## config.mk

```make
export PLATFORM = ihp-sg13g2
export DESIGN_NAME = led_pattern_ctrl
export DESIGN_NICKNAME = d
export VERILOG_FILES = /design/src/rtl/led_pattern_pkg.sv /design/src/rtl/step_timer.sv /design/src/rtl/led_pattern_ctrl.sv
export SDC_FILE = /design/constraint.sdc
export NUM_CORES = 1
export LEC_CHECK = 0
export BUFFER_PORTS_ARGS = -buffer_cell sg13g2_buf_2
export CORE_ASPECT_RATIO = 1.75
export CORE_UTILIZATION = 55
export CTS_CLUSTER_SIZE = 4
export DETAILED_ROUTE_END_ITERATION = 6
export MAX_ROUTING_LAYER = Metal4
export PLACE_DENSITY_LB_ADDON = 0.3
export SYNTH_ARGS = -nofsm -noshare
export SYNTH_HDL_FRONTEND = slang
export SYNTH_SLANG_ARGS = --single-unit
```

## constraint.sdc

```tcl
create_clock -name clk_in -period 2.5 [get_ports clk_in]
set_input_delay 0.5 -clock clk_in [delete_from_list [all_inputs] [get_ports clk_in]]
set_output_delay 0.5 -clock clk_in [all_outputs]
set_load 0.1 [all_outputs]
```

## src/rtl/led_pattern_pkg.sv

```systemverilog
// Shared types and constants for the LED pattern sequencer (led_pattern_ctrl).
package led_pattern_pkg;

  localparam int unsigned CNT_W = 25;
  localparam int unsigned LED_W = 8;
  localparam int unsigned DB_W  = 18;

  typedef enum logic [1:0] {
    ModeShiftL = 2'b00,
    ModeShiftR = 2'b01,
    ModeBounce = 2'b10,
    ModeBlink  = 2'b11
  } mode_e;

  typedef enum logic {
    StRun   = 1'b0,
    StPause = 1'b1
  } run_state_e;

  typedef enum logic {
    DirLeft  = 1'b0,
    DirRight = 1'b1
  } dir_e;

  localparam logic [LED_W-1:0] SEED_SHIFT = 8'h01;
  localparam logic [LED_W-1:0] SEED_BLINK = 8'hFF;

  function automatic logic [LED_W-1:0] mode_seed(input mode_e mode);
    return (mode == ModeBlink) ? SEED_BLINK : SEED_SHIFT;
  endfunction

endpackage

```

## src/rtl/step_timer.sv

```systemverilog
// Step timebase: period counter with pause hold, one-cycle tick, and a period
// register that only reloads on a tick so the step in progress is never cut short.
module step_timer
  import led_pattern_pkg::*;
#(
  parameter int unsigned P_FAST = 6250000,
  parameter int unsigned P_MID  = 12500000,
  parameter int unsigned P_SLOW = 25000000
) (
  input  logic       clk_in,
  input  logic       rst_n_in,
  input  logic       run,
  input  logic [1:0] speed,
  output logic       tick
);

  logic [CNT_W-1:0] cnt_q, cnt_d;
  logic [CNT_W-1:0] period_q, period_d;
  logic [CNT_W-1:0] period_sel;

  always_comb begin
    case (speed)
      2'b00:   period_sel = CNT_W'(P_FAST);
      2'b11:   period_sel = CNT_W'(P_SLOW);
      default: period_sel = CNT_W'(P_MID);
    endcase
  end

  assign tick = run && (cnt_q == (period_q - 1'b1));

  always_comb begin
    cnt_d    = cnt_q;
    period_d = period_q;
    if (tick) begin
      cnt_d    = '0;
      period_d = period_sel;
    end else if (run) begin
      cnt_d = cnt_q + 1'b1;
    end
  end

  always_ff @(posedge clk_in or negedge rst_n_in) begin
    if (!rst_n_in) begin
      cnt_q    <= '0;
      period_q <= CNT_W'(P_MID);
    end else begin
      cnt_q    <= cnt_d;
      period_q <= period_d;
    end
  end

endmodule

```

## src/rtl/led_pattern_ctrl.sv

```systemverilog
// LED pattern sequencer: input sync, run/pause FSM and pattern FSM on a step tick.
// Define SW_DEBOUNCE_EN to add per-input stability counters after the synchronisers.
module led_pattern_ctrl
  import led_pattern_pkg::*;
#(
  parameter int unsigned P_FAST       = 6250000,
  parameter int unsigned P_MID        = 12500000,
  parameter int unsigned P_SLOW       = 25000000,
  parameter int unsigned DEBOUNCE_CYC = 240000
) (
  input  logic             clk_in,
  input  logic             rst_n_in,
  input  logic [3:0]       sw,
  input  logic             key_n,
  output logic [LED_W-1:0] led,
  output logic             tick_out,
  output logic             paused
);

  logic [3:0] sw_meta_q, sw_s_q;
  logic       key_meta_q, key_s_q;

  always_ff @(posedge clk_in or negedge rst_n_in) begin
    if (!rst_n_in) begin
      sw_meta_q  <= '1;
      sw_s_q     <= '1;
      key_meta_q <= 1'b1;
      key_s_q    <= 1'b1;
    end else begin
      sw_meta_q  <= sw;
      sw_s_q     <= sw_meta_q;
      key_meta_q <= key_n;
      key_s_q    <= key_meta_q;
    end
  end

  logic [3:0] sw_c;
  logic       key_c;

`ifdef SW_DEBOUNCE_EN
  localparam logic [DB_W-1:0] DB_LAST = DB_W'(DEBOUNCE_CYC - 1);

  logic [3:0]      sw_cand_q, sw_db_q;
  logic [DB_W-1:0] sw_stab_q;
  logic            key_cand_q, key_db_q;
  logic [DB_W-1:0] key_stab_q;

  // A new value restarts the count at 1 so it is accepted after DEBOUNCE_CYC stable cycles.
  always_ff @(posedge clk_in or negedge rst_n_in) begin
    if (!rst_n_in) begin
      sw_cand_q <= '1;
      sw_db_q   <= '1;
      sw_stab_q <= '0;
    end else if (sw_s_q != sw_cand_q) begin
      sw_cand_q <= sw_s_q;
      sw_stab_q <= DB_W'(1);
    end else if (sw_stab_q >= DB_LAST) begin
      sw_db_q <= sw_cand_q;
    end else begin
      sw_stab_q <= sw_stab_q + 1'b1;
    end
  end

  always_ff @(posedge clk_in or negedge rst_n_in) begin
    if (!rst_n_in) begin
      key_cand_q <= 1'b1;
      key_db_q   <= 1'b1;
      key_stab_q <= '0;
    end else if (key_s_q != key_cand_q) begin
      key_cand_q <= key_s_q;
      key_stab_q <= DB_W'(1);
    end else if (key_stab_q >= DB_LAST) begin
      key_db_q <= key_cand_q;
    end else begin
      key_stab_q <= key_stab_q + 1'b1;
    end
  end

  assign sw_c  = sw_db_q;
  assign key_c = key_db_q;
`else
  assign sw_c  = sw_s_q;
  assign key_c = key_s_q;
`endif

  logic key_prev_q;
  logic key_press;

  always_ff @(posedge clk_in or negedge rst_n_in) begin
    if (!rst_n_in) begin
      key_prev_q <= 1'b1;
    end else begin
      key_prev_q <= key_c;
    end
  end

  assign key_press = key_prev_q & ~key_c;

  run_state_e state_q, state_d;
  logic       run;
  logic       tick;

  always_comb begin
    state_d = state_q;
    if (key_press) begin
      state_d = (state_q == StRun) ? StPause : StRun;
    end
  end

  always_ff @(posedge clk_in or negedge rst_n_in) begin
    if (!rst_n_in) begin
      state_q <= StRun;
    end else begin
      state_q <= state_d;
    end
  end

  assign run = (state_q == StRun);

  step_timer #(
    .P_FAST (P_FAST),
    .P_MID  (P_MID),
    .P_SLOW (P_SLOW)
  ) u_step_timer (
    .clk_in   (clk_in),
    .rst_n_in (rst_n_in),
    .run      (run),
    .speed    (sw_c[1:0]),
    .tick     (tick)
  );

  mode_e            mode_q, mode_d, mode_sw;
  dir_e             dir_q, dir_d;
  logic [LED_W-1:0] led_q, led_d;

  assign mode_sw = mode_e'(sw_c[3:2]);

  always_comb begin
    led_d  = led_q;
    mode_d = mode_q;
    dir_d  = dir_q;
    if (tick) begin
      mode_d = mode_sw;
      if (mode_sw != mode_q) begin
        led_d = mode_seed(mode_sw);
        dir_d = DirLeft;
      end else begin
        case (mode_q)
          ModeShiftL: led_d = {led_q[LED_W-2:0], led_q[LED_W-1]};
          ModeShiftR: led_d = {led_q[0], led_q[LED_W-1:1]};
          ModeBounce: begin
            // Turn around as the end bit is entered so it is shown for a single tick.
            if (dir_q == DirLeft) begin
              if (led_q[LED_W-1]) begin
                led_d = led_q >> 1;
                dir_d = DirRight;
              end else begin
                led_d = led_q << 1;
                if (led_q[LED_W-2]) dir_d = DirRight;
              end
            end else begin
              if (led_q[0]) begin
                led_d = led_q << 1;
                dir_d = DirLeft;
              end else begin
                led_d = led_q >> 1;
                if (led_q[1]) dir_d = DirLeft;
              end
            end
          end
          ModeBlink: led_d = ~led_q;
        endcase
      end
    end
  end

  always_ff @(posedge clk_in or negedge rst_n_in) begin
    if (!rst_n_in) begin
      led_q  <= SEED_SHIFT;
      mode_q <= ModeShiftL;
      dir_q  <= DirLeft;
    end else begin
      led_q  <= led_d;
      mode_q <= mode_d;
      dir_q  <= dir_d;
    end
  end

  assign led      = led_q;
  assign tick_out = tick;
  assign paused   = (state_q == StPause);

endmodule

```

# After elaboration in Yosys (flattened, before gate mapping)
# Index checks and enable logic that the tools add are counted.
[op_classes] n_eq_ne=8 mux=17 add_sub_neg=2 n_reduce_logical=5 n_bitwise=4
[op_table] operator="25-bit 2-to-1 mux" n=2
[op_table] operator="25-bit one-hot mux with 2 select lines" n=1
[op_table] operator="8-bit 2-to-1 mux" n=5
[op_table] operator="8-bit one-hot mux with 4 select lines" n=1
[op_table] operator="25-bit by 1-bit adder with 25-bit output, second input constant" n=1
[op_table] operator="25-bit == test" n=1
[op_table] operator="25-bit by 1-bit subtractor with 25-bit output, second input constant" n=1
[op_table] operator="2-bit == test, second input constant" n=4
[op_table] operator="1-bit 2-to-1 mux" n=8
[op_table] operator="8-bit NOT" n=1
[op_table] operator="2-bit logical NOT" n=2
[op_table] operator="2-bit by 1-bit == test with 1-bit output, second input constant" n=1
[op_table] operator="2-bit != test" n=1
[op_table] operator="2-bit != test, second input constant" n=1
[op_table] operator="1-bit NOT" n=2
[op_table] operator="2-bit AND reduction" n=1
[op_table] operator="2-bit nonzero test" n=1
[op_table] operator="1-bit bitwise AND" n=1
[op_table] operator="1-bit logical AND" n=1
[word_totals] regBits=73 wordCells=47

# Depth between registers and ports, before layout
# Gate-level depths: netlist of the first run.
[logic_depth] depth_word=5 mapped_depth=10 depth_no_buf=7

# Modules after synthesis
# Synthesis of the first run repeated with hierarchy kept, for this count alone.
[hier_totals] hier_cells=313 area_unflattened_um2=5334.0
[modules_own_cells] module="step_timer" n_inst=1 cells_per_inst=180 area_each_um2=3169.6
[modules_own_cells] module="led_pattern_ctrl" n_inst=1 cells_per_inst=133 area_each_um2=2164.4

# Worst setup path before layout of the first run
# Ideal clock, no wire load.
[synth_timing] path_kind="flip-flop to output port" from="reg state_q, in the netlist paused" to="out tick_out" n_path_buf=2 stages_incl_launch_ff=9 t_required_ns=2.000 t_arrival_ns=1.506 setup_slack_ns=0.494 path_cell_list="dfrbpq_1 -> nor2b_2 -> nand4_1 -> a221oi_1 -> nand4_1 -> or2_1 -> buf_8 -> inv_16 -> buf_4"
[synth_between] elab_chain_len=2
[synth_lines] element="start: declaration" line="led_pattern_ctrl.sv:99" source="run_state_e state_q, state_d;"
[synth_lines] element="start signal: assignment" line="led_pattern_ctrl.sv:112" source="state_q <= StRun;"
[synth_lines] element="start signal: assignment" line="led_pattern_ctrl.sv:114" source="state_q <= state_d;"
[synth_lines] element="1-bit NOT" line="led_pattern_ctrl.sv:118" source="assign run = (state_q == StRun);"
[synth_lines] element="1-bit logical AND" line="step_timer.sv:29" source="assign tick = run && (cnt_q == (period_q - 1'b1));"
[synth_lines] element="end: declaration" line="led_pattern_ctrl.sv:16" source="output logic tick_out,"
# No other way between the ends.

# Worst setup path in the final report of the first run
[layout_timing] from="reg u_step_timer.cnt_q[0]" to="out tick_out"
[layout_between] elab_chain_len=2
[layout_lines] element="start: declaration" line="step_timer.sv:17" source="logic [CNT_W-1:0] cnt_q, cnt_d;"
[layout_lines] element="start signal: assignment" line="step_timer.sv:47" source="cnt_q <= cnt_d;"
[layout_lines] element="25-bit == test" line="step_timer.sv:29"
[layout_lines] element="1-bit logical AND" line="step_timer.sv:29"
# No other way between the ends.

==> metrics.yaml, run 1 <==
grtUsagemetal2_pct: 19.72
hold_end: "sw_c[0]"
clk_latency_ns: 0.24
drv_fanout: 0
firstDrtPassIters: 4
hold_buffers: 0
synthTopCellsByCount: "dfrbpq_1 (54), nor2_1 (31), o21ai_1 (27)"
reg2reg_slack_ns: 0.52
drive_gt1_share_pct: 8.923
gp_congestion: 0.5709
reg2regPathDepth: 9
syn2layout_area_growth_pct: 4.434
synth_cell_type_count: 31
grt_pass1_vias: 1987
io_pins: 17
overflow: 0
synth-seq-cells: 54
synth_most_common_cell: "dfrbpq_1"
peakVddDrop_v: 0.003608
hpwl_um: 5806
synth_area_leader_cell: "dfrbpq_1"
status: "finished clean"
max_slew_margin_pct: 89.25
cp.arrival_ns: 1.78
cts_tree: "built"
drc_errors: 0
finalNetCount: 332
multiInputGateArea_um2: 2288
synth_cells: 291
drtIter0Drc: 115
dieArea_um2: 17850
tap_cells: 0
yosysWarnings: 1
hold_ws_ns: 0.1965
fin_cells: 325
fmax_mhz: 439.4
route.metal4.wl_um: 291
power.density_nw_per_um2: 320.6
clock-root-buffer: "buf_4"
syn_area_um2: 5238
worstSetupStartpointType: "register"
synth_ff_type: "dfrbpq_1"
design_area_um2: 5470
initial_utilization_pct: 57.18
metal4_usage_pct: 0
seq_area_um2: 2645
cts.path.max_buffers: 2
grt_max_degree: 9
globalRoute.busiestLayer: "Metal2"
groute.usage.overall_pct: 8.964
hp-start: "sw_meta_q[0]"
diodes: 0
die_x_um: 108.8
cts_setup_buffers: 0
wirelength_metal2_um: 4528
whs_path_depth: 0
finalMaxSlewViolations: 0
wl_um: 7526
wl_metal3_um: 2707
dieHeight_um: 164.1
rows: 33
reg2reg_from: "u_step_timer.cnt_q[0]"
timing.final.crit_share_pct: 91.03
synth_area_per_cell_um2: 18.00
setup_viol: 0
hold_class: "reg2reg"
num_vias: 2046
antenna_found_initial: 0
synth_area_leaders: "dfrbpq_1 (51%), mux2_1 (6.9%), o21ai_1 (4.7%)"
tightest_slew_ns: 0.2696
grt_setup_unrepaired: "no"
wl_per_cell_um: 23.16
grt_pass1_wl_um: 12500
seq_area_frac_synth_pct: 50.50
placement.cell_area_um2: 5329
clk_pin_slew_ns: 0.05
cts_resized: 0
worstPathMaxFanout: 6
core_region_area_um2: 9161
fillCellCount: 501
cts_sinks: 54
cap_violations: 0
numCtsBuffers: 9
cp-end-kind: "output port"
leakage_nw: 250.3
io_buffers: 16
path_class: "reg2out"
hold_violations: 0
detail-route-antenna-nets: 0
tns_ns: 0
required_ns: 2.00
fin_skew_ns: 0.006461
cts_max_level: 3
r2r_end: "u_step_timer.period_q[21]"
synthDominantCellAreaShare_pct: 50.50
use_metal3_pct: 7.679
vias_per_cell: 6.295
dp_cells: 314
synth_fp_nets: 298
finalCriticalPeriod_ns: 2.276
==> registers in the layout, indices dropped and copies added (netlist names) <==
| register | cells |
|---|---|
| dir_q | 1 |
| key_c | 1 |
| key_meta_q | 1 |
| key_prev_q | 1 |
| led | 8 |
| mode_q | 2 |
| paused | 1 |
| sw_c | 4 |
| sw_meta_q | 4 |
| u_step_timer.cnt_q | 25 |
| u_step_timer.period_q | 6 |
==> cell type report <==
cell class,count,area share [%]
Sequential cell,54,48.36
Multi-Input combinational cell,210,41.82
Timing Repair Buffer,35,5.207
Clock buffer,9,2.388
Inverter,15,2.023
Clock inverter,2,0.1990
==> cells by family after synthesis <==
| family | Yosys count | synth area share [%] |
|---|---|---|
| flops | 54 | 50.50 |
| simple gates | 117 | 20.16 |
| xor+xnor | 31 | 8.590 |
| mux | 20 | 6.928 |
| compound gates | 42 | 7.999 |
| buf+inv | 27 | 5.819 |
==> how the worst max path moves through the flow <==
stage          cells past startpoint             startpoint  endpoint
2_1_floorplan                      8                 paused  tick_out
3_3_place_gp                       7  u_step_timer.cnt_q[0]  tick_out
3_5_place_dp                       7  u_step_timer.cnt_q[0]  tick_out
4_1_cts                            7  u_step_timer.cnt_q[0]  tick_out
5_1_grt                            7  u_step_timer.cnt_q[0]  tick_out
6_report                           7  u_step_timer.cnt_q[0]  tick_out
==> per-stage QoR <==
step / util [%] / worst slack, ns / power, mW
2_1_floorplan: - / 0.4941 / 1.418
3_3_place_gp: 58.17 / 0.4940 / 1.459
3_5_place_dp: 58.17 / 0.4695 / 1.466
4_1_cts: 59.71 / 0.1992 / 1.768
5_1_grt: 59.71 / 0.07043 / 1.811
6_report: 59.71 / 0.2242 / 1.754
==> metal layers <==
layer	part of all wire (%)	vias up
Metal1	-	1104
Metal2	60	890
Metal3	36	52
Metal4	3.9	0
Metal5	0	-
==> layout by cell type (no fill, tap or decap), types with 2 or more instances in the layout <==
| cell | synthesis | final |
|---|---|---|
| a21o_1 | 3 | 3 |
| a21oi_1 | 5 | 5 |
| a221oi_1 | 4 | 4 |
| a22oi_1 | 3 | 3 |
| and2_1 | 9 | 9 |
| and4_1 | 4 | 4 |
| buf_1 | 7 | 18 |
| buf_2 | 0 | 17 |
| buf_4 | 2 | 9 |
| dfrbpq_1 | 54 | 54 |
| inv_1 | 14 | 16 |
| mux2_1 | 20 | 20 |
| nand2_1 | 22 | 22 |
| nand2b_1 | 8 | 8 |
| nand3_1 | 10 | 10 |
| nand3b_1 | 6 | 6 |
| nand4_1 | 8 | 8 |
| nor2_1 | 31 | 31 |
| nor2b_1 | 4 | 4 |
| nor3_1 | 4 | 4 |
| o21ai_1 | 27 | 27 |
| or2_1 | 5 | 5 |
| or3_1 | 2 | 2 |
| xnor2_1 | 16 | 16 |
| xor2_1 | 15 | 15 |
==> report_power, final <==
group          total, mW  switching [mW]  internal [mW]
clock network      0.307           0.172          0.135
registers           1.30          0.0417           1.25
logic              0.152          0.0859         0.0660
==> worst max-delay path, cell delays in order (launching register included) <==
cell and delay [ns]:
dfrbpq_1 0.21, nor2b_2 0.13, nand4_1 0.24, a221oi_1 0.15, nand4_1 0.24, or2_1 0.30
inv_16 0.05, buf_2 0.22
No activity file was read; power rests on OpenSTA's default activity.
==> run 2, diff against run 1 <==
clock period = 2.2 ns   (was 2.5 ns; I/O delays follow)
==> run 2 against run 1 <==
  * Utilization up 0.16 points
  * Setup slack worse by 0.061 ns
  * Clock skew fell by 0.0013 ns
==> metrics.yaml, run 2 (synthesized netlist as in run 1, its figures left out) <==
wl_per_cell_um: 24.69
gp_congestion: 0.5748
tns_ns: 0
fin_skew_ns: 0.005206
final_common_cell: "dfrbpq_1"
switching_power_uw: 349.1
grt_setup_unrepaired: "no"
clk_pin_slew_ns: 0.05
clock-root-buffer: "buf_4"
drv_fanout: 0
timing.final.crit_share_pct: 92.59
syn2layout_area_growth_pct: 4.711
regMostFlops: "u_step_timer.cnt_q"
num_vias: 2070
placement.cell_area_um2: 5327
numCtsBuffers: 9
cts.path.max_buffers: 2
wl_metal3_um: 2789
path_class: "reg2out"
hold_buffers: 0
final_cell_mix: "dfrbpq_1 (54), nor2_1 (31), o21ai_1 (27)"
max_slew_margin_pct: 89.57
worstPathMaxFanout: 6
peakVddDrop_v: 0.003659
leakage_nw: 251.3
top_layer_used: "Metal4"
cts_sinks: 54
io_buffers: 16
antenna_found_initial: 0
core_region_area_um2: 9161
wirelength_metal2_um: 5131
required_ns: 1.76
io_pins: 17
finalMaxSlewViolations: 0
setup_viol: 0
tightest_slew_ns: 0.2616
dp_slack_ns: 0.2262
power.density_nw_per_um2: 365.1
rows: 33
detail-route-antenna-nets: 0
finalNetCount: 334
fmax_mhz: 490.9
die_x_um: 108.8
overflow: 0
fin_total_pwr_mw: 2.003
clk_latency_ns: 0.23
firstDrtPassIters: 4
p_seq_share_pct: 73.6
groute.usage.overall_pct: 9.485
dieArea_um2: 17850
drive_gt1_share_pct: 8.869
worstSetupStartpointType: "register"
cts_max_level: 3
p_int_mw: 1.653
grt_max_degree: 9
vias_per_cell: 6.330
dieHeight_um: 164.1
wl_um: 8072
finalCriticalPeriod_ns: 2.037
grt_pass1_wl_um: 13280
p_sw_share_pct: 17.43
hpwl_um: 6039
status: "finished clean"
cp.arrival_ns: 1.60
drc_errors: 0
design_area_um2: 5485
p_clk_share_pct: 17.7
grt_pass1_vias: 2055
cap_violations: 0
p_comb_share_pct: 8.8
cp-end-kind: "output port"
tap_cells: 0
initial_utilization_pct: 57.18
hold_class: "reg2reg"
cts_tree: "built"
drtIter0Drc: 139
largest_reg_flops: 25
hold_violations: 0
route.metal4.wl_um: 152
setup_ws_ns: 0.1631
diodes: 0
-- run 2: area by class of cell --
class / count / area [µm²]
inverters: 15 / 110.7
multi-input cells: 210 / 2290
flip-flops and latches: 54 / 2645
repair buffers: 37 / 297.6
clock buffers: 9 / 130.6
clock inverters: 2 / 10.89
fillers: 489 / 3676
-- run 2: final timing paths --
| kind | from | depth (start not counted) | slack (ns) | end |
|---|---|---|---|---|
| hold / removal | sw_meta_q[1] | 0 | 0.20 | sw_c[1] |
| hold reg to reg | sw_meta_q[1] | 0 | 0.20 | sw_c[1] |
| min in group asynchronous | rst_n_in | 1 | 0.40 | u_step_timer.cnt_q[3] |
| max in group asynchronous | rst_n_in | 3 | 1.27 | led[6] |
| setup reg to reg | u_step_timer.period_q[6] | 9 | 0.52 | led[1] |
| setup / recovery | u_step_timer.period_q[6] | 8 | 0.16 | tick_out |
-- run 2: layer usage --
layer / global-route usage, % / vias up
Metal5: - / -
Metal4: 0.08299 / 0
Metal3: 7.778 / 35
Metal2: 21.27 / 930
Metal1: - / 1105
-- run 2: power groups by stage --
stage                     Clock, mW  Combinational [mW]  Sequential, mW
after floorplan                   0               0.102            1.51
after detailed placement          0               0.173            1.49
final                         0.354               0.176            1.47
after global routing          0.400               0.194            1.48
after CTS                     0.365               0.177            1.47
after global placement            0               0.172            1.49
-- run 2: metrics by stage --
step / util, % / instances / hold slack (ns)
after floorplan: - / 291 / 0.1836
after global placement: 58.15 / 314 / 0.1845
after detailed placement: 58.15 / 314 / 0.1842
after CTS: 59.79 / 326 / 0.1978
after global routing: 59.87 / 327 / 0.2033
final: 59.87 / 327 / 0.1969
-- run 2: timing repair --
action,CTS,global route
gates resized for setup,1,0
setup buffers,1,1
endpoints found under the setup margin,1,1
pin swaps,1,1
-- run 2: critical path, stage by stage (launching register included) --
cell      delay (ns)
dfrbpq_1        0.23
buf_1           0.15
nor2b_1         0.15
o21ai_1         0.08
a21oi_1         0.09
nand4_1         0.15
or2_2           0.25
inv_16          0.04
buf_2           0.21
==> run 3, diff against run 2 <==
CORE_UTILIZATION = 54   (was 55)
clock period = 1.85 ns   (was 2.2 ns; I/O delays follow)
==> run 3 against run 2 <==
  * First-iteration DRC count up 12%
  * Largest cell class unchanged
  * Highest routed layer unchanged
  * Via count up 4.3%
  * Wire length down 1.6%
==> metrics.yaml, run 3 (synthesized netlist as in run 1, its figures left out) <==
status: "finished clean"
fin_skew_ns: 0.006131
dieArea_um2: 18090
multiInputGateArea_um2: 2299
dieHeight_um: 165.3
peakVddDrop_v: 0.002048
grt_pass1_vias: 2067
hold_ws_ns: 0.1970
hp-start: "sw_meta_q[3]"
path_class: "reg2out"
hold_class: "reg2reg"
vias_per_cell: 6.442
wl_um: 7942
drtIter0Drc: 156
timing.final.crit_share_pct: 94.15
final_common_cell: "dfrbpq_1"
drc_errors: 0
wirelength_metal2_um: 4821
fillCellCount: 491
cp.arrival_ns: 1.37
groute.usage.overall_pct: 9.422
firstDrtPassIters: 4
final_cell_mix: "dfrbpq_1 (45), nor2_1 (31), o21ai_1 (27)"
tightest_slew_ns: 0.2391
die_x_um: 109.5
worstSetupStartpointType: "register"
reg2reg_from: "u_step_timer.cnt_q[0]"
cp-startpoint: "u_step_timer.cnt_q[0]"
finalMaxSlewViolations: 0
clk_pin_slew_ns: 0.05
fmax_mhz: 574.1
tns_ns: 0
io_buffers: 16
cts_sinks: 54
numCtsBuffers: 9
hold_violations: 0
setup_viol: 0
seq_area_um2: 2662
drv_fanout: 0
diodes: 0
gp_congestion: 0.5658
cts.path.max_buffers: 2
io_pins: 17
grt_pass1_wl_um: 13200
antenna_found_initial: 0
worstPathMaxFanout: 6
initial_utilization_pct: 55.14
hpwl_um: 6133
post-route-util_pct: 59.05
route.metal4.wl_um: 482
design_area_um2: 5610
clock-root-buffer: "buf_4"
overflow: 0
grt_max_degree: 9
largest_reg_flops: 25
tap_cells: 0
clk_latency_ns: 0.23
regMostFlops: "u_step_timer.cnt_q"
core_region_area_um2: 9500
fin_cells: 335
rows: 34
required_ns: 1.48
cts_tree: "built"
setup_ws_ns: 0.1082
wl_metal3_um: 2638
drive_gt1_share_pct: 13.13
cts_max_level: 3
dp_slack_ns: 0.1343
dp_cells: 320
num_vias: 2158
detail-route-antenna-nets: 0
syn2layout_area_growth_pct: 7.101
placement.cell_area_um2: 5412
cp-end-kind: "output port"
finalNetCount: 342
cap_violations: 0
leakage_nw: 272.1
finalCriticalPeriod_ns: 1.742
max_slew_margin_pct: 90.46
wl_per_cell_um: 23.71
power.density_nw_per_um2: 425.5
fin_total_pwr_mw: 2.387
## run 3: cell types whose count changed in the layout (fill, tap and decap cells not counted)
cell,before,now
buf_2,16,18
buf_16,0,1
buf_1,21,26
and3_2,0,1
nand2b_1,8,7
dfrbpq_1,54,45
and3_1,1,0
dfrbpq_2,0,9
nor2b_2,1,2
nand2b_2,0,1
nor2b_1,4,3
## run 3: worst paths after layout
check	slack (ns)	to	cells past startpoint
setup / recovery	0.11	tick_out	7
hold / removal	0.20	sw_c[3]	0
setup reg to reg	0.27	u_step_timer.cnt_q[12]	9
hold reg to reg	0.20	sw_c[3]	0
max in group asynchronous	1.03	u_step_timer.cnt_q[20]	3
min in group asynchronous	0.37	key_meta_q	1
## run 3: final cells by class
cell class                 count  area share [%]
multi-input combinational    210           40.98
clock buffer                   9           2.329
clock inverter                 2          0.1940
timing repair buffer          45           7.083
sequential                    54           47.44
inverter                      15           1.973
## run 3: what timing repair did
| action | CTS | global route |
|---|---|---|
| pin swaps | 1 | 5 |
| gates cloned | 0 | 0 |
| setup buffers | 1 | 3 |
| gates resized for setup | 1 | 12 |
| endpoints found under the setup margin | 1 | 1 |
| hold buffers | 0 | 0 |
## run 3: routing by layer
layer,global-route usage (%),part of all wire (%)
Metal2,21.17,61
Metal4,0.1948,6.1
Metal5,-,0
Metal3,7.639,33
## run 3: worst max-delay path, stage by stage (launching register included)
cell and delay [ns]:
dfrbpq_2 0.20, nor2b_2 0.12, nand4_1 0.17, a221oi_1 0.15, nand4_1 0.14, or2_2 0.24
inv_16 0.04, buf_16 0.08
## run 3: where the power goes
| part | internal, mW | switching [mW] |
|---|---|---|
| Combinational | 0.0940 | 0.119 |
| Sequential | 1.70 | 0.0541 |
| Clock | 0.183 | 0.238 |
| Total | 1.98 | 0.411 |
